This run uses the ASAP7 PDK with modified .lib files. The gates' delay, capacitance and power values were changed, so the results differ from those of the original ASAP7. The other PDK files (.lef, .gds, wire RC) are unchanged.

## src/rtl/dla_pkg.sv

```systemverilog
// Shared types and constants for the DLA post-processing unit.
// Holds the PPU state encoding, channel limit and requantization bounds.
package dla_pkg;

    localparam int MAX_CH     = 32;

    localparam int Q_RELU_MIN = 0;
    localparam int Q_RELU_MAX = 255;
    localparam int Q_SGN_MIN  = -128;
    localparam int Q_SGN_MAX  = 127;

    typedef enum logic [2:0] {
        ST_IDLE,
        ST_BIAS_REQ,
        ST_BIAS_CAP,
        ST_PS_REQ,
        ST_PS_CAP,
        ST_WRITE,
        ST_DONE
    } ppu_state_t;

    // Byte-enable covering lanes 0..last_lane of a packed output word.
    function automatic logic [3:0] tail_mask(input logic [1:0] last_lane);
        return 4'b1111 >> (2'd3 - last_lane);
    endfunction

endpackage

```

## src/rtl/ppu_quant.sv

```systemverilog
// Combinational requantizer: bias add, optional ReLU, rounded shift, clamp.
// Internal math is two bits wider than the inputs so nothing can wrap.
module ppu_quant
    import dla_pkg::*;
#(
    parameter int W  = 32,
    parameter int OW = 8
) (
    input  logic [W-1:0]  psum,
    input  logic [W-1:0]  bias,
    input  logic [4:0]    shift,
    input  logic          relu_en,
    output logic [OW-1:0] q
);

    localparam int SW = W + 2;

    logic signed [SW-1:0] sum;
    logic signed [SW-1:0] pos;
    logic signed [SW-1:0] rnd;
    logic signed [SW-1:0] shf;
    logic signed [SW-1:0] lo;
    logic signed [SW-1:0] hi;
    logic signed [SW-1:0] sat;

    // Add, rectify, round-half-up shift, then saturate to the output range.
    always_comb begin
        sum = SW'($signed(psum)) + SW'($signed(bias));
        pos = (relu_en && sum[SW-1]) ? '0 : sum;
        rnd = '0;
        if (shift != 5'd0) begin
            rnd[shift - 5'd1] = 1'b1;
        end
        shf = (pos + rnd) >>> shift;
        lo  = relu_en ? SW'(Q_RELU_MIN) : SW'(Q_SGN_MIN);
        hi  = relu_en ? SW'(Q_RELU_MAX) : SW'(Q_SGN_MAX);
        if (shf < lo) begin
            sat = lo;
        end else if (shf > hi) begin
            sat = hi;
        end else begin
            sat = shf;
        end
        q = OW'(sat);
    end

endmodule

```

## src/rtl/opsum_ppu.sv

```systemverilog
// Output post-processing unit: loads per-channel bias, requantizes partial
// sums read from the GLB and writes packed output bytes back to the GLB.
module opsum_ppu #(
    parameter int ADDR_WIDTH = 32,
    parameter int DATA_WIDTH = 8,
    parameter int MAX_CH     = dla_pkg::MAX_CH
) (
    input  logic                    clk,
    input  logic                    rst,
    input  logic                    start,
    output logic                    busy,
    output logic                    done,
    input  logic [15:0]             num_pix,
    input  logic [5:0]              num_ch,
    input  logic [4:0]              shift,
    input  logic                    relu_en,
    input  logic [ADDR_WIDTH-1:0]   opsum_base,
    input  logic [ADDR_WIDTH-1:0]   bias_base,
    input  logic [ADDR_WIDTH-1:0]   out_base,
    output logic [3:0]              glb_re,
    output logic [ADDR_WIDTH-1:0]   glb_r_addr,
    input  logic [DATA_WIDTH*4-1:0] glb_r_data,
    output logic [3:0]              glb_we,
    output logic [ADDR_WIDTH-1:0]   glb_w_addr,
    output logic [DATA_WIDTH*4-1:0] glb_w_data
);

    import dla_pkg::*;

    localparam int BW = DATA_WIDTH * 4;
    localparam int CW = (MAX_CH > 1) ? $clog2(MAX_CH) : 1;
    localparam logic [ADDR_WIDTH-1:0] WSTEP = ADDR_WIDTH'(4);

    ppu_state_t state;

    logic [15:0]           np_q;
    logic [5:0]            nc_q;
    logic [4:0]            sh_q;
    logic                  relu_q;
    logic [ADDR_WIDTH-1:0] ops_q;
    logic [ADDR_WIDTH-1:0] wr_addr;

    logic [5:0]            ch;
    logic [15:0]           pix;
    logic [1:0]            lane;
    logic                  last_q;

    logic [BW-1:0]                    bias_file [MAX_CH];
    logic [3:0][DATA_WIDTH-1:0]       pbuf;
    logic [3:0][DATA_WIDTH-1:0]       word_nxt;
    logic [DATA_WIDTH-1:0]            qbyte;
    logic                             ch_last;
    logic                             pix_last;

    assign ch_last  = (ch == nc_q - 6'd1);
    assign pix_last = (pix == np_q - 16'd1);

    ppu_quant #(
        .W  (BW),
        .OW (DATA_WIDTH)
    ) u_quant (
        .psum    (glb_r_data),
        .bias    (bias_file[CW'(ch)]),
        .shift   (sh_q),
        .relu_en (relu_q),
        .q       (qbyte)
    );

    // Current pack buffer with the freshly computed byte dropped into its lane.
    always_comb begin
        word_nxt       = pbuf;
        word_nxt[lane] = qbyte;
    end

    // Main sequencer; every GLB strobe and status flag is a registered output.
    always_ff @(posedge clk or posedge rst) begin
        if (rst) begin
            state      <= ST_IDLE;
            busy       <= 1'b0;
            done       <= 1'b0;
            glb_re     <= 4'b0000;
            glb_r_addr <= '0;
            glb_we     <= 4'b0000;
            glb_w_addr <= '0;
            glb_w_data <= '0;
            np_q       <= '0;
            nc_q       <= '0;
            sh_q       <= '0;
            relu_q     <= 1'b0;
            ops_q      <= '0;
            wr_addr    <= '0;
            ch         <= '0;
            pix        <= '0;
            lane       <= '0;
            last_q     <= 1'b0;
            pbuf       <= '0;
            for (int i = 0; i < MAX_CH; i++) begin
                bias_file[i] <= '0;
            end
        end else begin
            unique case (state)
                ST_IDLE: begin
                    if (start) begin
                        np_q    <= num_pix;
                        nc_q    <= num_ch;
                        sh_q    <= shift;
                        relu_q  <= relu_en;
                        ops_q   <= opsum_base;
                        wr_addr <= out_base;
                        ch      <= '0;
                        pix     <= '0;
                        lane    <= '0;
                        last_q  <= 1'b0;
                        pbuf    <= '0;
                        if (num_pix == 16'd0 || num_ch == 6'd0) begin
                            state <= ST_DONE;
                            done  <= 1'b1;
                        end else begin
                            state      <= ST_BIAS_REQ;
                            busy       <= 1'b1;
                            glb_re     <= 4'b1111;
                            glb_r_addr <= bias_base;
                        end
                    end
                end
                ST_BIAS_REQ: begin
                    glb_re <= 4'b0000;
                    state  <= ST_BIAS_CAP;
                end
                ST_BIAS_CAP: begin
                    bias_file[CW'(ch)] <= glb_r_data;
                    glb_re             <= 4'b1111;
                    if (ch_last) begin
                        ch         <= '0;
                        glb_r_addr <= ops_q;
                        state      <= ST_PS_REQ;
                    end else begin
                        ch         <= ch + 6'd1;
                        glb_r_addr <= glb_r_addr + WSTEP;
                        state      <= ST_BIAS_REQ;
                    end
                end
                ST_PS_REQ: begin
                    glb_re <= 4'b0000;
                    state  <= ST_PS_CAP;
                end
                ST_PS_CAP: begin
                    if (ch_last) begin
                        ch  <= '0;
                        pix <= pix + 16'd1;
                    end else begin
                        ch <= ch + 6'd1;
                    end
                    if (lane == 2'd3 || (ch_last && pix_last)) begin
                        glb_we     <= tail_mask(lane);
                        glb_w_addr <= wr_addr;
                        glb_w_data <= word_nxt;
                        wr_addr    <= wr_addr + WSTEP;
                        pbuf       <= '0;
                        lane       <= '0;
                        last_q     <= ch_last && pix_last;
                        state      <= ST_WRITE;
                    end else begin
                        pbuf[lane] <= qbyte;
                        lane       <= lane + 2'd1;
                        glb_re     <= 4'b1111;
                        glb_r_addr <= glb_r_addr + WSTEP;
                        state      <= ST_PS_REQ;
                    end
                end
                ST_WRITE: begin
                    glb_we <= 4'b0000;
                    if (last_q) begin
                        busy  <= 1'b0;
                        done  <= 1'b1;
                        state <= ST_DONE;
                    end else begin
                        glb_re     <= 4'b1111;
                        glb_r_addr <= glb_r_addr + WSTEP;
                        state      <= ST_PS_REQ;
                    end
                end
                ST_DONE: begin
                    done  <= 1'b0;
                    state <= ST_IDLE;
                end
                default: begin
                    state <= ST_IDLE;
                end
            endcase
        end
    end

endmodule

```

## config.mk

```make
export PLATFORM = asap7
export DESIGN_NAME = opsum_ppu
export DESIGN_NICKNAME = d
export VERILOG_FILES = /design/src/rtl/dla_pkg.sv /design/src/rtl/ppu_quant.sv /design/src/rtl/opsum_ppu.sv
export SDC_FILE = /design/constraint.sdc
export NUM_CORES = 2
export LEC_CHECK = 0
export ABC_AREA = 1
export BC_NLDM_LIB_FILES = /design/modified/asap7sc7p5t_AO_RVT_FF_nldm_211120.lib /design/modified/asap7sc7p5t_INVBUF_RVT_FF_nldm_220122.lib /design/modified/asap7sc7p5t_OA_RVT_FF_nldm_211120.lib /design/modified/asap7sc7p5t_SIMPLE_RVT_FF_nldm_211120.lib /design/modified/asap7sc7p5t_SEQ_RVT_FF_nldm_220123.lib
export BUFFER_PORTS_ARGS = -buffer_cell BUFx4_ASAP7_75t_R
export CAP_MARGIN = 15
export CORE_AREA = 2 2 55.3 55.5
export CORNER = BC
export CTS_CLUSTER_SIZE = 8
export DETAILED_ROUTE_END_ITERATION = 10
export DIE_AREA = 0 0 57.3 57.5
export PLACE_DENSITY = 0.59
export SYNTH_ARGS = -nofsm -noshare
export SYNTH_HDL_FRONTEND = slang
export SYNTH_SLANG_ARGS = --single-unit
```

## constraint.sdc

```tcl
# times in ps, capacitances in fF
create_clock -name clk -period 9750 [get_ports clk]
set_input_delay 2925 -clock clk [delete_from_list [all_inputs] [get_ports clk]]
set_output_delay 2925 -clock clk [all_outputs]
set_load 0.5 [all_outputs]
```

## asap7_excerpts/config.mk

```make
# Excerpt of asap7/config.mk
# The design's config.mk overrides what is set with ?=.
export DONT_USE_CELLS          = *x1p*_ASAP7* *xp*_ASAP7*
export DONT_USE_CELLS          += SDF* ICG*
export PLACE_DENSITY ?= 0.60
export MIN_ROUTING_LAYER       ?= M2
export MIN_CLK_ROUTING_LAYER   ?= M4
export MAX_ROUTING_LAYER       ?= M7
```

## asap7_excerpts/tech.lef

```lef
# Excerpt of asap7/lef/asap7_tech_1x_201209.lef
LAYER M2
  TYPE ROUTING ;
  DIRECTION HORIZONTAL ;
  WIDTH 0.018 ;
  PITCH 0.045 0.036 ;
END M2
LAYER M3
  TYPE ROUTING ;
  DIRECTION VERTICAL ;
  PITCH 0.036 ;
  WIDTH 0.018 ;
END M3
LAYER M4
  TYPE ROUTING ;
  DIRECTION HORIZONTAL ;
  PITCH 0.048 ;
  WIDTH 0.024 ;
END M4
LAYER M5
  TYPE ROUTING ;
  DIRECTION VERTICAL ;
  PITCH 0.048 ;
  WIDTH 0.024 ;
END M5
LAYER M6
  TYPE ROUTING ;
  DIRECTION HORIZONTAL ;
  PITCH 0.064 ;
  WIDTH 0.032 ;
END M6
LAYER M7
  TYPE ROUTING ;
  DIRECTION VERTICAL ;
  PITCH 0.064 ;
  WIDTH 0.032 ;
  TYPE ROUTING ;
  DIRECTION VERTICAL ;
END M7
# Excerpt of asap7/lef/asap7sc7p5t_28_R_1x_220121a.lef
SITE asap7sc7p5t
  CLASS CORE ;
  SIZE 0.054 BY 0.270 ;
END asap7sc7p5t
```

## asap7_excerpts/setRC.tcl

```tcl
# Excerpt of asap7/setRC.tcl
# kohm/um and fF/um, for estimates until the routed wires are extracted.
set_layer_rc -layer M2 -resistance 4.62311E-02 -capacitance 1.84542E-01
set_layer_rc -layer M3 -resistance 3.63251E-02 -capacitance 1.53955E-01
set_layer_rc -layer M4 -resistance 2.03083E-02 -capacitance 1.89434E-01
set_layer_rc -layer M5 -resistance 1.93005E-02 -capacitance 1.71593E-01
set_layer_rc -layer M6 -resistance 1.18619E-02 -capacitance 1.76146E-01
set_layer_rc -layer M7 -resistance 1.25311E-02 -capacitance 1.47030E-01
set_wire_rc -signal -resistance 3.23151E-02 -capacitance 1.73323E-01
set_wire_rc -clock -resistance 5.13971E-02 -capacitance 1.44549E-01
```

## asap7_excerpts/modified/cells.lib

```liberty
/* modified .lib (not the original values) */
/* An excerpt, not the whole library; the values are the modified ones that the flow read. It holds,
   for a selection of cell families, the type with the most instances after synthesis. It also
   covers part of the worst setup path after layout. Some of that path's arcs have their delay
   table, with only the index points near the path's slews and loads. Of an arc's conditions, only
   those that set its delay on the path are kept. The other tables are samples, cut to their first
   index points. All files have the units and conditions of the first. Everything else is left out.
   */
/* /design/modified/asap7sc7p5t_AO_RVT_FF_nldm_211120.lib (modified) */
library (asap7sc7p5t_AO_RVT_FF_nldm_211120) {
  delay_model : table_lookup;
  capacitive_load_unit (1,ff);
  leakage_power_unit : "1pW";
  time_unit : "1ps";
  voltage_unit : "1V";
  nom_voltage : 0.77;
  lu_table_template (delay_template_7x7_x1) {
    variable_1 : input_net_transition;
    variable_2 : total_output_net_capacitance;
  }
  cell (AO21x1_ASAP7_75t_R) {
    area : 0.08748;
    leakage_power () {
      value : 123.023;
    }
    pin (Y) {
      direction : output;
      function : "(A1 * A2) + (B)";
      max_capacitance : 46.08;
    }
    pin (A1) {
      direction : input;
      capacitance : 0.483606;
      rise_capacitance : 0.483606;
      fall_capacitance : 0.477046;
    }
    pin (A2) {
      direction : input;
      capacitance : 0.494655;
      rise_capacitance : 0.494655;
      fall_capacitance : 0.494521;
    }
    pin (B) {
      direction : input;
      capacitance : 0.494881;
      rise_capacitance : 0.488918;
      fall_capacitance : 0.494881;
    }
  }
  cell (AOI21x1_ASAP7_75t_R) {
    area : 0.11664;
    pin (Y) {
      direction : output;
      function : "(!A1 * !B) + (!A2 * !B)";
      max_capacitance : 23.04;
      timing () {
        related_pin : "A2";
        timing_sense : negative_unate;
        timing_type : combinational;
        cell_fall (delay_template_7x7_x1) {
          index_1 ("5, 10, 20, 40");
          index_2 ("0.72, 1.44, 2.88, 5.76, 11.52, 23.04");
          values ( \
            "7.85622, 9.79917, 13.5892, 21.098, 36.0261, 65.8427", \
            "9.00787, 11.0663, 14.8886, 22.3969, 37.3205, 67.1339", \
            "10.7341, 13.061, 17.3003, 25.0474, 39.9879, 69.8279", \
            "13.0359, 15.9656, 20.8946, 29.669, 45.0195, 75.1674" \
          );
        }
      }
    }
    pin (A1) {
      direction : input;
      capacitance : 0.967036;
      rise_capacitance : 0.954158;
      fall_capacitance : 0.967036;
    }
    pin (A2) {
      direction : input;
      capacitance : 0.850021;
      rise_capacitance : 0.849295;
      fall_capacitance : 0.850021;
    }
    pin (B) {
      direction : input;
      capacitance : 0.968464;
      rise_capacitance : 0.968464;
      fall_capacitance : 0.966521;
    }
  }
}
/* /design/modified/asap7sc7p5t_INVBUF_RVT_FF_nldm_220122.lib (modified) */
library (asap7sc7p5t_INVBUF_RVT_FF_nldm_211120) {
  lu_table_template (delay_template_7x7_x1) {
    variable_1 : input_net_transition;
    variable_2 : total_output_net_capacitance;
  }
  cell (BUFx2_ASAP7_75t_R) {
    area : 0.0729;
    leakage_power () {
      value : 81.7599;
    }
    pin (Y) {
      direction : output;
      function : "A";
      max_capacitance : 92.16;
    }
    pin (A) {
      direction : input;
      capacitance : 0.496256;
      rise_capacitance : 0.496256;
      fall_capacitance : 0.495967;
    }
  }
  cell (BUFx4_ASAP7_75t_R) {
    area : 0.10206;
    pin (Y) {
      direction : output;
      function : "A";
      max_capacitance : 184.32;
      timing () {
        related_pin : "A";
        timing_sense : positive_unate;
        timing_type : combinational;
        cell_fall (delay_template_7x7_x1) {
          index_1 ("5, 10, 20");
          index_2 ("11.52, 23.04, 46.08");
          values ( \
            "17.7821, 22.8903, 32.3978", \
            "18.864, 23.9803, 33.4876", \
            "21.2456, 26.3421, 35.8449" \
          );
        }
      }
    }
    pin (A) {
      direction : input;
      capacitance : 0.500491;
      rise_capacitance : 0.500491;
      fall_capacitance : 0.500081;
    }
  }
  cell (INVx1_ASAP7_75t_R) {
    area : 0.04374;
    leakage_power () {
      value : 30.3331;
    }
    pin (Y) {
      direction : output;
      function : "!A";
      max_capacitance : 46.08;
      timing () {
        related_pin : "A";
        timing_sense : negative_unate;
        timing_type : combinational;
        cell_fall (delay_template_7x7_x1) {
          index_1 ("5, 10, 20");
          index_2 ("0.72, 1.44");
          values ( \
            "5.02211, 6.82531", \
            "6.32416, 8.49228", \
            "7.9623, 10.8714" \
          );
        }
      }
    }
    pin (A) {
      direction : input;
      capacitance : 0.629019;
      rise_capacitance : 0.628984;
      fall_capacitance : 0.629019;
    }
  }
}
/* /design/modified/asap7sc7p5t_OA_RVT_FF_nldm_211120.lib (modified) */
library (asap7sc7p5t_OA_RVT_FF_nldm_211120) {
  lu_table_template (delay_template_7x7_x1) {
    variable_1 : input_net_transition;
    variable_2 : total_output_net_capacitance;
  }
  cell (OA21x2_ASAP7_75t_R) {
    area : 0.10206;
    leakage_power () {
      value : 178.773;
    }
    pin (Y) {
      direction : output;
      function : "(A1 * B) + (A2 * B)";
      max_capacitance : 92.16;
    }
    pin (A1) {
      direction : input;
      capacitance : 0.556521;
      rise_capacitance : 0.549108;
      fall_capacitance : 0.556521;
    }
    pin (A2) {
      direction : input;
      capacitance : 0.583641;
      rise_capacitance : 0.583641;
      fall_capacitance : 0.583579;
    }
    pin (B) {
      direction : input;
      capacitance : 0.572689;
      rise_capacitance : 0.572689;
      fall_capacitance : 0.566327;
    }
  }
  cell (OAI21x1_ASAP7_75t_R) {
    area : 0.11664;
    pin (Y) {
      direction : output;
      function : "(!A1 * !A2) + (!B)";
      max_capacitance : 46.08;
      timing () {
        related_pin : "B";
        timing_sense : negative_unate;
        timing_type : combinational;
        when : "(!A1 * A2)";
        cell_fall (delay_template_7x7_x1) {
          index_1 ("20, 40");
          index_2 ("0.72, 1.44, 2.88, 5.76");
          values ( \
            "9.66994, 11.7389, 15.2334, 21.1872", \
            "12.1052, 14.8063, 19.3571, 26.8192" \
          );
        }
      }
    }
    pin (A1) {
      direction : input;
      capacitance : 1.11529;
      rise_capacitance : 1.11529;
      fall_capacitance : 1.10243;
    }
    pin (A2) {
      direction : input;
      capacitance : 0.971028;
      rise_capacitance : 0.969849;
      fall_capacitance : 0.971028;
    }
    pin (B) {
      direction : input;
      capacitance : 1.241;
      rise_capacitance : 1.24044;
      fall_capacitance : 1.241;
    }
  }
}
/* /design/modified/asap7sc7p5t_SIMPLE_RVT_FF_nldm_211120.lib (modified) */
library (asap7sc7p5t_SIMPLE_RVT_FF_nldm_250407) {
  lu_table_template (delay_template_7x7) {
    variable_1 : input_net_transition;
    variable_2 : total_output_net_capacitance;
  }
  power_lut_template (power_template_7x7) {
    variable_1 : input_transition_time;
    variable_2 : total_output_net_capacitance;
  }
  cell (AND3x1_ASAP7_75t_R) {
    area : 0.08748;
    cell_leakage_power : 98.6579;
    leakage_power () {
      value : 98.6579;
    }
    pin (Y) {
      direction : output;
      function : "(A * B * C)";
      max_capacitance : 46.08;
      timing () {
        related_pin : "A";
        timing_sense : positive_unate;
        timing_type : combinational;
        cell_rise (delay_template_7x7) {
          index_1 ("5, 10, 20");
          index_2 ("0.72, 1.44");
          values ( \
            "17.9585, 20.8772", \
            "19.3902, 22.2927", \
            "22.2282, 25.1459" \
          );
        }
      }
    }
    pin (A) {
      direction : input;
      capacitance : 0.666388;
      rise_capacitance : 0.66547;
      fall_capacitance : 0.666388;
    }
    pin (B) {
      direction : input;
      capacitance : 0.624696;
      rise_capacitance : 0.624696;
      fall_capacitance : 0.613302;
    }
    pin (C) {
      direction : input;
      capacitance : 0.658325;
      rise_capacitance : 0.658325;
      fall_capacitance : 0.646148;
    }
  }
  cell (MAJx2_ASAP7_75t_R) {
    area : 0.13122;
    cell_leakage_power : 195.927;
    leakage_power () {
      value : 195.927;
    }
    pin (Y) {
      direction : output;
      function : "(A * B) + (A * C) + (B * C)";
      max_capacitance : 92.16;
      timing () {
        related_pin : "A";
        timing_sense : positive_unate;
        timing_type : combinational;
        cell_rise (delay_template_7x7) {
          index_1 ("5, 10, 20");
          index_2 ("1.44, 2.88, 5.76");
          values ( \
            "12.8943, 14.8892, 18.3019", \
            "14.0149, 16.0068, 19.4112", \
            "16.2318, 18.2177, 21.6141" \
          );
        }
      }
    }
    pin (A) {
      direction : input;
      capacitance : 0.567677;
      rise_capacitance : 0.567677;
      fall_capacitance : 0.567413;
    }
    pin (B) {
      direction : input;
      capacitance : 1.0756;
      rise_capacitance : 1.0661;
      fall_capacitance : 1.0756;
    }
    pin (C) {
      direction : input;
      capacitance : 0.926272;
      rise_capacitance : 0.924079;
      fall_capacitance : 0.926272;
    }
  }
  cell (NAND2x1_ASAP7_75t_R) {
    area : 0.08748;
    cell_leakage_power : 68.6414;
    leakage_power () {
      value : 68.6414;
    }
    pin (Y) {
      direction : output;
      function : "(!A) + (!B)";
      max_capacitance : 46.08;
      timing () {
        related_pin : "B";
        timing_sense : negative_unate;
        timing_type : combinational;
        cell_fall (delay_template_7x7) {
          index_1 ("5, 10, 20");
          index_2 ("0.72, 1.44");
          values ( \
            "5.89236, 7.66718", \
            "7.20894, 9.33435", \
            "8.73071, 11.5521" \
          );
        }
      }
      internal_power () {
        related_pin : "B";
        rise_power (power_template_7x7) {
          index_1 ("5, 10, 20");
          index_2 ("0.72, 1.44, 2.88");
          values ( \
            "0.240863, 0.263341, 0.283908", \
            "0.219681, 0.239183, 0.261867", \
            "0.212193, 0.223859, 0.239511" \
          );
        }
      }
    }
    pin (A) {
      direction : input;
      capacitance : 0.798445;
      rise_capacitance : 0.798445;
      fall_capacitance : 0.773529;
    }
    pin (B) {
      direction : input;
      capacitance : 0.799607;
      rise_capacitance : 0.798416;
      fall_capacitance : 0.799607;
    }
  }
  cell (NOR2x1_ASAP7_75t_R) {
    area : 0.08748;
    cell_leakage_power : 89.9109;
    leakage_power () {
      value : 89.9109;
    }
    pin (Y) {
      direction : output;
      function : "(!A * !B)";
      max_capacitance : 46.08;
      timing () {
        related_pin : "B";
        timing_sense : negative_unate;
        timing_type : combinational;
        cell_rise (delay_template_7x7) {
          index_1 ("10, 20, 40");
          index_2 ("0.72, 1.44, 2.88");
          values ( \
            "7.42426, 9.5244, 13.3782", \
            "9.20994, 12.0215, 16.5321", \
            "11.6023, 15.2569, 21.1465" \
          );
        }
      }
      internal_power () {
        related_pin : "B";
        rise_power (power_template_7x7) {
          index_1 ("5, 10, 20");
          index_2 ("0.72, 1.44");
          values ( \
            "0.332183, 0.33986", \
            "0.323648, 0.330014", \
            "0.322139, 0.32537" \
          );
        }
      }
    }
    pin (A) {
      direction : input;
      capacitance : 1.07855;
      rise_capacitance : 1.04222;
      fall_capacitance : 1.07855;
    }
    pin (B) {
      direction : input;
      capacitance : 1.09315;
      rise_capacitance : 1.09315;
      fall_capacitance : 1.09121;
    }
  }
  cell (OR2x2_ASAP7_75t_R) {
    area : 0.08748;
    cell_leakage_power : 140.975;
    leakage_power () {
      value : 140.975;
    }
    pin (Y) {
      direction : output;
      function : "(A) + (B)";
      max_capacitance : 92.16;
      timing () {
        related_pin : "A";
        timing_sense : positive_unate;
        timing_type : combinational;
        cell_rise (delay_template_7x7) {
          index_1 ("5, 10");
          index_2 ("1.44, 2.88, 5.76");
          values ( \
            "14.5694, 16.9718, 21.2069", \
            "16.1613, 18.5575, 22.8005" \
          );
        }
      }
    }
    pin (A) {
      direction : input;
      capacitance : 0.430589;
      rise_capacitance : 0.421133;
      fall_capacitance : 0.430589;
    }
    pin (B) {
      direction : input;
      capacitance : 0.429032;
      rise_capacitance : 0.429032;
      fall_capacitance : 0.428603;
    }
  }
  cell (TIEHIx1_ASAP7_75t_R) {
    area : 0.04374;
    cell_leakage_power : 1.60861;
    leakage_power () {
      value : 1.60861;
    }
    pin (H) {
      direction : output;
      function : "1";
    }
  }
  cell (XOR2x2_ASAP7_75t_R) {
    area : 0.16038;
    cell_leakage_power : 154.566;
    leakage_power () {
      value : 154.566;
    }
    pin (Y) {
      direction : output;
      function : "(A * !B) + (!A * B)";
      max_capacitance : 92.16;
      timing () {
        related_pin : "A";
        timing_sense : non_unate;
        timing_type : combinational;
        cell_rise (delay_template_7x7) {
          index_1 ("5, 10, 20");
          index_2 ("1.44, 2.88");
          values ( \
            "17.3685, 19.3123", \
            "18.4717, 20.4187", \
            "20.3905, 22.339" \
          );
        }
      }
    }
    pin (A) {
      direction : input;
      capacitance : 0.975909;
      rise_capacitance : 0.900345;
      fall_capacitance : 0.975909;
    }
    pin (B) {
      direction : input;
      capacitance : 1.06011;
      rise_capacitance : 1.06011;
      fall_capacitance : 1.0537;
    }
  }
}
/* /design/modified/asap7sc7p5t_SEQ_RVT_FF_nldm_220123.lib (modified) */
library (asap7sc7p5t_SEQ_RVT_FF_nldm_220123) {
  lu_table_template (delay_template_7x7) {
    variable_1 : input_net_transition;
    variable_2 : total_output_net_capacitance;
  }
  power_lut_template (passive_power_template_7x1) {
    variable_1 : input_transition_time;
  }
  cell (DFFASRHQNx1_ASAP7_75t_R) {
    area : 0.37908;
    leakage_power () {
      value : 190.671;
    }
    pin (QN) {
      direction : output;
      function : "IQN";
      max_capacitance : 46.08;
      timing () {
        related_pin : "CLK";
        timing_sense : non_unate;
        timing_type : rising_edge;
        cell_rise (delay_template_7x7) {
          index_1 ("5, 10, 20");
          index_2 ("0.72, 1.44, 2.88");
          values ( \
            "36.9439, 40.4758, 46.3054", \
            "38.459, 42.001, 47.8334", \
            "41.1668, 44.7092, 50.5411" \
          );
        }
      }
    }
    pin (CLK) {
      direction : input;
      capacitance : 0.493089;
      rise_capacitance : 0.493089;
      fall_capacitance : 0.492899;
      internal_power () {
        when : "(!D * !RESETN * !SETN * !QN)";
        rise_power (passive_power_template_7x1) {
          index_1 ("5, 10");
          values ( \
            "0.250875, 0.247245" \
          );
        }
      }
    }
    pin (D) {
      direction : input;
      capacitance : 0.61096;
      rise_capacitance : 0.61096;
      fall_capacitance : 0.608101;
    }
    pin (RESETN) {
      direction : input;
      capacitance : 0.786851;
      rise_capacitance : 0.786851;
      fall_capacitance : 0.784297;
    }
    pin (SETN) {
      direction : input;
      capacitance : 1.14117;
      rise_capacitance : 1.13887;
      fall_capacitance : 1.14117;
    }
    ff (IQN,IQNN) {
      clear : "!SETN";
      clocked_on : "CLK";
      next_state : "!D";
      preset : "!RESETN";
    }
  }
}
```

# results with the modified .lib
# Word level (Yosys, flattened, before mapping)
# Index checks and enable logic that the tools add are counted.
# word_totals
regBits	1282
latchBits	0
ram_bits	0
romBits	0
output_inout_bits	106
mem_count	0
# op_classes
n_addsub	11
mul	0
div_mod_pow	0
n_lt_le_gt_ge	8
eq_ne	17
shifts	2
mux	62
bitwise	1
reduce_logical	31
# ops
cell	n
1024-bit bitwise mux	1
32-bit two-way mux	13
32-bit binary-select mux with 5-bit select	1
32-bit demux with 5-bit select	1
32-bit one-hot mux with 2 select lines	2
32-bit one-hot mux with 4 select lines	1
34-bit two-way mux	2
32-bit by 3-bit adder with 32-bit output (second input constant)	2
34-bit adder	1
34-bit by 9-bit greater-than comparator with 1-bit output	1
34-bit less-than comparator	1
34-bit by 5-bit >>> shifter with 34-bit output	1
32-bit by 32-bit adder with 33-bit output	1
32-bit bitwise mux	1
16-bit two-way mux	2
8-bit two-way mux	4
16-bit one-hot mux with 2 select lines	1
4-bit two-way mux	5
4-bit one-hot mux with 5 select lines	1
3-bit one-hot mux with 6 select lines	1
16-bit by 1-bit adder with 16-bit output (second input constant)	1
8-bit demux with 2-bit select	1
16-bit equality test	1
16-bit logical NOT	1
43 further kinds	85

# Logic depth before layout (Yosys ltp)
# logic_depth
depth_word	15
ltp_mapped	58

# Hierarchy
# From an unflattened synthesis, not the netlist that was laid out.
# hier_totals
hier_cells	8452
hier_area_um2	1118.825
# modules_own_cells
module	n_inst	cells_each	area_each_um2	seq_area_each_um2
opsum_ppu	1	7041	974.673	484.843
ppu_quant	1	1411	144.152	0.000

# Worst setup path after synthesis
# OpenSTA, ideal clock, no wires.
# synth_timing
path_type	input to register
start	in glb_r_data[15]
end	reg pbuf[2] (netlist name)
arrival_time_ps	3649.9
setup_slack_ps	6093.2
path_stages	48
cell_sequence	BUFx2 -> INVx1 -> XOR2x2 -> NAND2x1 -> NOR2x1 -> NAND2x1 -> AOI21x1 -> OAI21x1 -> AOI21x1 -> NOR2x1 -> OA21x2 -> AOI21x1 -> FAx1 -> AND2x2 -> INVx1 -> AND3x1 -> NAND3x1 -> INVx1 -> (+12 left out) -> XOR2x2 -> NAND2x1 -> NAND2x1 -> AND2x2 -> OAI21x1 -> AND2x2 -> OAI21x1 -> OAI21x1 -> INVx1 -> NOR2x1 -> NAND2x1 -> NOR2x1 -> INVx1 -> OAI21x1 -> AOI21x1 -> NOR2x2 -> OAI21x1 -> OAI21x1
# synth_between
elab_chain_len	11
# synth_lines
item	line_no	source
start, declared	opsum_ppu.sv:22	input logic [DATA_WIDTH*4-1:0] glb_r_data,
32-bit by 32-bit adder with 33-bit output (*)	ppu_quant.sv:28	sum = SW'($signed(psum)) + SW'($signed(bias));
1-bit logical AND	ppu_quant.sv:29	pos = (relu_en && sum[SW-1]) ? '0 : sum;
34-bit two-way mux (*)	ppu_quant.sv:29	
34-bit adder (*)	ppu_quant.sv:34	shf = (pos + rnd) >>> shift;
34-bit by 5-bit >>> shifter with 34-bit output (*)	ppu_quant.sv:34	
34-bit by 9-bit greater-than comparator with 1-bit output	ppu_quant.sv:39	end else if (shf > hi) begin
8-bit two-way mux	ppu_quant.sv:39	
8-bit two-way mux (*)	ppu_quant.sv:37	if (shf < lo) begin
32-bit bitwise mux (*)	opsum_ppu.sv:164	pbuf[lane] <= qbyte;
32-bit two-way mux (*)	opsum_ppu.sv:154	if (lane == 2'd3 || (ch_last && pix_last)) begin
32-bit one-hot mux with 2 select lines (*)	opsum_ppu.sv:101	unique case (state)
end signal, assigned by index	opsum_ppu.sv:164	
end, declared	opsum_ppu.sv:49	logic [3:0][DATA_WIDTH-1:0] pbuf;
# Every way passes the cells marked *; elsewhere a longest branch is shown, timed or not.
# A chain may end at the register's enable or synchronous reset.

# Worst setup path after layout
# layout_timing
start	in glb_r_data[2]
end	reg pbuf[8] (netlist name)
# The elaborated chain is that of the path after synthesis.

# Cells and area after synthesis, for the excerpt's cell types
# synth_cell_usage
cell	n	area_um2
NOR2x1	1531	133.932
DFFASRHQNx1	1279	484.843
INVx1	928	40.591
NAND2x1	911	79.694
AO21x1	762	66.660
OA21x2	600	61.236
OAI21x1	564	65.785
BUFx2	490	35.721
AOI21x1	298	34.759
XOR2x2	159	25.500
AND3x1	80	6.998
OR2x2	49	4.287
MAJx2	30	3.937
BUFx4	1	0.102
TIEHIx1	1	0.044
types not in the excerpt (32)	660	84.681
all cells	8343	1128.769

# Worst setup path after layout, arc by arc
# Loads are pin plus wire capacitance. Wire resistance can move a delay away from a plain table lookup.
# layout_launch
path_type	input to register
input_arrival_ps	2925.0
# layout_arcs
cell	arc	edges	wire_delay_in_ps	input_slew_ps	load_fF	arc_delay_ps
BUFx4	A -> Y	fall -> fall	0.1	0.2	29.40	13.9
OAI21x1	B -> Y	fall -> rise	34.4	109.1	3.11	24.9
OAI21x1	B -> Y	rise -> fall	0.3	32.8	1.25	13.0
OAI21x1	A1 -> Y	fall -> rise	0.1	15.4	3.23	17.2
NOR2x1	A -> Y	rise -> fall	0.3	25.4	2.84	18.1
OAI21x1	A2 -> Y	fall -> rise	0.5	22.1	4.10	19.7
AOI21x1	A2 -> Y	rise -> fall	2.0	32.4	2.23	17.4
OAI21x1	A2 -> Y	fall -> rise	0.2	25.2	2.56	16.8
AOI21x1	A2 -> Y	rise -> fall	0.2	22.7	2.76	17.3
NOR2x1	B -> Y	fall -> rise	0.2	24.2	1.61	13.2
OA21x2	A1 -> Y	rise -> rise	0.1	17.0	0.99	18.4
AOI21x1	B -> Y	rise -> fall	0.0	7.5	1.47	9.6
(+23 left out)	--	--	--	--	--	--
OAI21x1	B -> Y	rise -> fall	0.1	31.6	3.37	18.7
NAND2x1	B -> Y	fall -> rise	0.2	29.5	0.94	14.6
NAND2x1	A -> Y	rise -> fall	0.1	30.1	1.20	11.3
NOR2x1	B -> Y	fall -> rise	0.1	13.6	1.14	9.4
NAND2x1	B -> Y	rise -> fall	0.1	12.0	1.22	9.0
NOR2x1	B -> Y	fall -> rise	0.1	11.3	2.11	11.6
INVx1	A -> Y	rise -> fall	0.2	16.7	1.04	8.6
OAI21x1	A2 -> Y	fall -> rise	0.1	10.1	0.90	9.3
AOI21x1	A2 -> Y	rise -> fall	0.1	17.6	16.42	50.5
NOR2x2	B -> Y	fall -> rise	3.2	106.0	5.62	29.0
OAI21x1	A2 -> Y	rise -> fall	1.6	41.0	2.04	14.0
OAI21x1	A2 -> Y	fall -> rise	0.1	28.6	0.91	12.4
# layout_path_end
arrival_time_ps	3924.1
required_time_ps	9794.5
setup_slack_ps	5870.4

# results with the modified .lib
==> results.json <==
{
  "status": "finished with violations",
  "violations": "max-slew violations",
  "die_x_um": 57.3,
  "synthTopCellsByArea": "DFFASRHQNx1, NOR2x1, NAND2x1",
  "slowest_stage": "INVx1",
  "die_y_um": 57.5,
  "vias": 80100,
  "finalCritPeriodShare_pct": 39.8,
  "ys_warn_count": 1,
  "layout-drive-gt1-share_pct": 16.3,
  "num_antenna_cells": 0,
  "yosys.cell_count.top_type": "NOR2x1",
  "max_stage_delay_ps": 96,
  "cts_root_buf": "BUFx16f",
  "nNetsFinal": 9740,
  "start_util_pct": 39.9,
  "required_ps": 9795,
  "fp-row-count": 197,
  "async_flop_share_pct": 100,
  "hold_buffers": 0,
  "routed_wl_mm": 30.2,
  "dp_worst_setup_slack_ps": 5831,
  "cellLeakagePower_nw": 772,
  "cp_max_fo": 35,
  "synth-seq-area-share_pct": 43.0,
  "peakVddDrop_uv": 362,
  "synth_area_um2": 1130,
  "post-route-drc-count": 0,
  "arrival_ps": 3924,
  "hpwl_mm": 18.3,
  "crit_top_cell": "OAI21x1",
  "grt_pass1_wl_mm": 43.8,
  "path_clk_slew_ps": 6,
  "post_cts_resize_count": 0,
  "max-clock-path-buffers": 4,
  "endpoint_kind": "register",
  "skew_ps": 10.8,
  "dr.pass1.iters": 4,
  "cellPowerDensity_nw_per_um2": 796,
  "gr-total-overflow": 0,
  "cts_setup_buffers": 0,
  "slew_viol_final": 67,
  "finalSetupTns_ps": 0,
  "area_growth_pct": 13.2,
  "drt-m2-wl_mm": 11.7,
  "first_global_vias": 69600,
  "clk_latency_ps": 69,
  "fin_util_pct": 45.1,
  "cp-start-kind": "primary input",
  "syn_inst": 8343,
  "detail_route.wl_per_cell_um": 2.96,
  "ys_top_cells_by_count": "NOR2x1, DFFASRHQNx1, INVx1",
  "numCtsBuffers": 185,
  "ant_nets": 0,
  "grt_use_total_pct": 10.7,
  "slew_headroom_pct": -13.5,
  "wl_m4_mm": 3.48,
  "portBuffers": 264,
  "finalCriticalPeriod_ps": 3880,
  "gp_congestion": 0.597,
  "core_area_um2": 2830,
  "yosysTopAreaCell": "DFFASRHQNx1",
  "crit_type": "in2reg",
  "fmax_mhz": 258,
  "worst_hold_path_type": "reg2reg",
  "synth_cell_type_count": 47,
  "ys.flop_type": "DFFASRHQNx1",
  "ioPinCount": 265,
  "grt_max_degree": 137,
  "viasPerCell": 7.87,
  "synth-seq-cells": 1279,
  "cts.sinks": 1279,
  "die-area_um2": 3290,
  "setup_viol": 0,
  "cap_violations": 0,
  "wl_m3_mm": 14.5,
  "tritoncts": "done",
  "hold_viol_final": 0,
  "htreeDepth": 4,
  "setup_ws_ps": 5870,
  "yosysTopAreaCellShare_pct": 43.0,
  "rsz0062_at_grt": "no",
  "worst_pin_slew_ps": 363,
  "drtIter0Drc": 1537,
  "syn_avg_cell_area_um2": 0.135
}
## logic make-up (layout without fill, tap and decap cells)
group / Yosys count / count (layout) / synth area share, %
simple gates: 2744 / 2744 / 21.7
other cells: 1 / 1279 / 0.00388
fa+ha+maj: 33 / 33 / 0.403
compound gates: 2562 / 2562 / 24.5
xor+xnor: 184 / 184 / 2.61
flops: 1279 / 1279 / 43.0
buf+inv: 1540 / 1504 / 7.83
## registers in the layout, indices dropped and copies added (netlist names), 5 cells and up
| register | flops |
|---|---|
| glb_r_addr | 32 |
| nc_q | 6 |
| glb_w_data | 32 |
| glb_w_addr | 32 |
| bias_file | 1024 |
| pbuf | 32 |
| np_q | 16 |
| ops_q | 32 |
| ch | 6 |
| sh_q | 5 |
| pix | 16 |
| wr_addr | 32 |
## power by group
part	switching [mW]	total, mW	internal, mW
logic	0.360	0.540	0.179
registers	0.0255	0.190	0.164
clock network	0.0880	0.288	0.200
total	0.473	1.02	0.544
## layout by cell type (no fill, tap or decap), types with 87 or more instances in the layout
cell type    instances
NOR2x1            1527
OAI21x1            564
AO21x1             762
BUFx3               87
DFFASRHQNx1       1279
AOI21x1            298
INVx1              927
AOI22x1            179
BUFx24             171
NAND2x1            878
XOR2x2             159
BUFx4              264
OA21x2             600
TIEHIx1           1279
## worst max-delay path: cells and delay by family
family                   cells  cell delay (ps)
buffers and inverters        6              174
adder cells (fa/ha/maj)      1               24
AO/OA/AOI/OAI               19              329
AND/OR/NAND/NOR             21              412
## cell type report
type | instances | area [um2]
repair buffers | 372 | 38.5
inverters | 938 | 41.5
clock buffers | 187 | 79.4
flip-flops and latches | 1279 | 485
multi-input cells | 5523 | 558
clock inverters | 7 | 2.95
well taps | 593 | 17.3
fillers | 14000 | 1550
tie cells | 1279 | 55.9
## metrics by stage
step | cell area, um2 | hold slack [ps] | power [mW] | instances
after floorplan | 1180 | 36.2 | 0.656 | 9621
after global placement | 1190 | 37.3 | 0.724 | 9980
after detailed placement | 1190 | 37.5 | 0.727 | 9980
after CTS | 1280 | 37.7 | 1.02 | 10200
after global routing | 1280 | 39.1 | 1.06 | 10200
final | 1280 | 37.6 | 1.02 | 10200
## layer usage
metal | vias up | part of all wire [%] | global-route usage, %
M6 | 0 | 0 | 0
M5 | 2 | 1.9 | 1.47
M3 | 5045 | 48 | 21.4
M1 | 27900 | - | -
M7 | - | 0 | 0
M4 | 451 | 12 | 2.96
M2 | 46700 | 39 | 26.3
## path summary, 6_finish.rpt
kind                          startpoint             end  slack [ps]  cells after the start
max in group asynchronous            rst  bias_file[971]        6595                      5
min                        glb_r_addr[1]   glb_r_addr[1]          38                      1
min reg2reg                glb_r_addr[1]   glb_r_addr[1]          38                      1
min in group asynchronous            rst  bias_file[706]        2870                      2
max                        glb_r_data[2]         pbuf[8]        5870                     47
max reg2reg                        ch[1]         pbuf[8]        8199                     54
No activity file was read; power rests on OpenSTA's default activity.
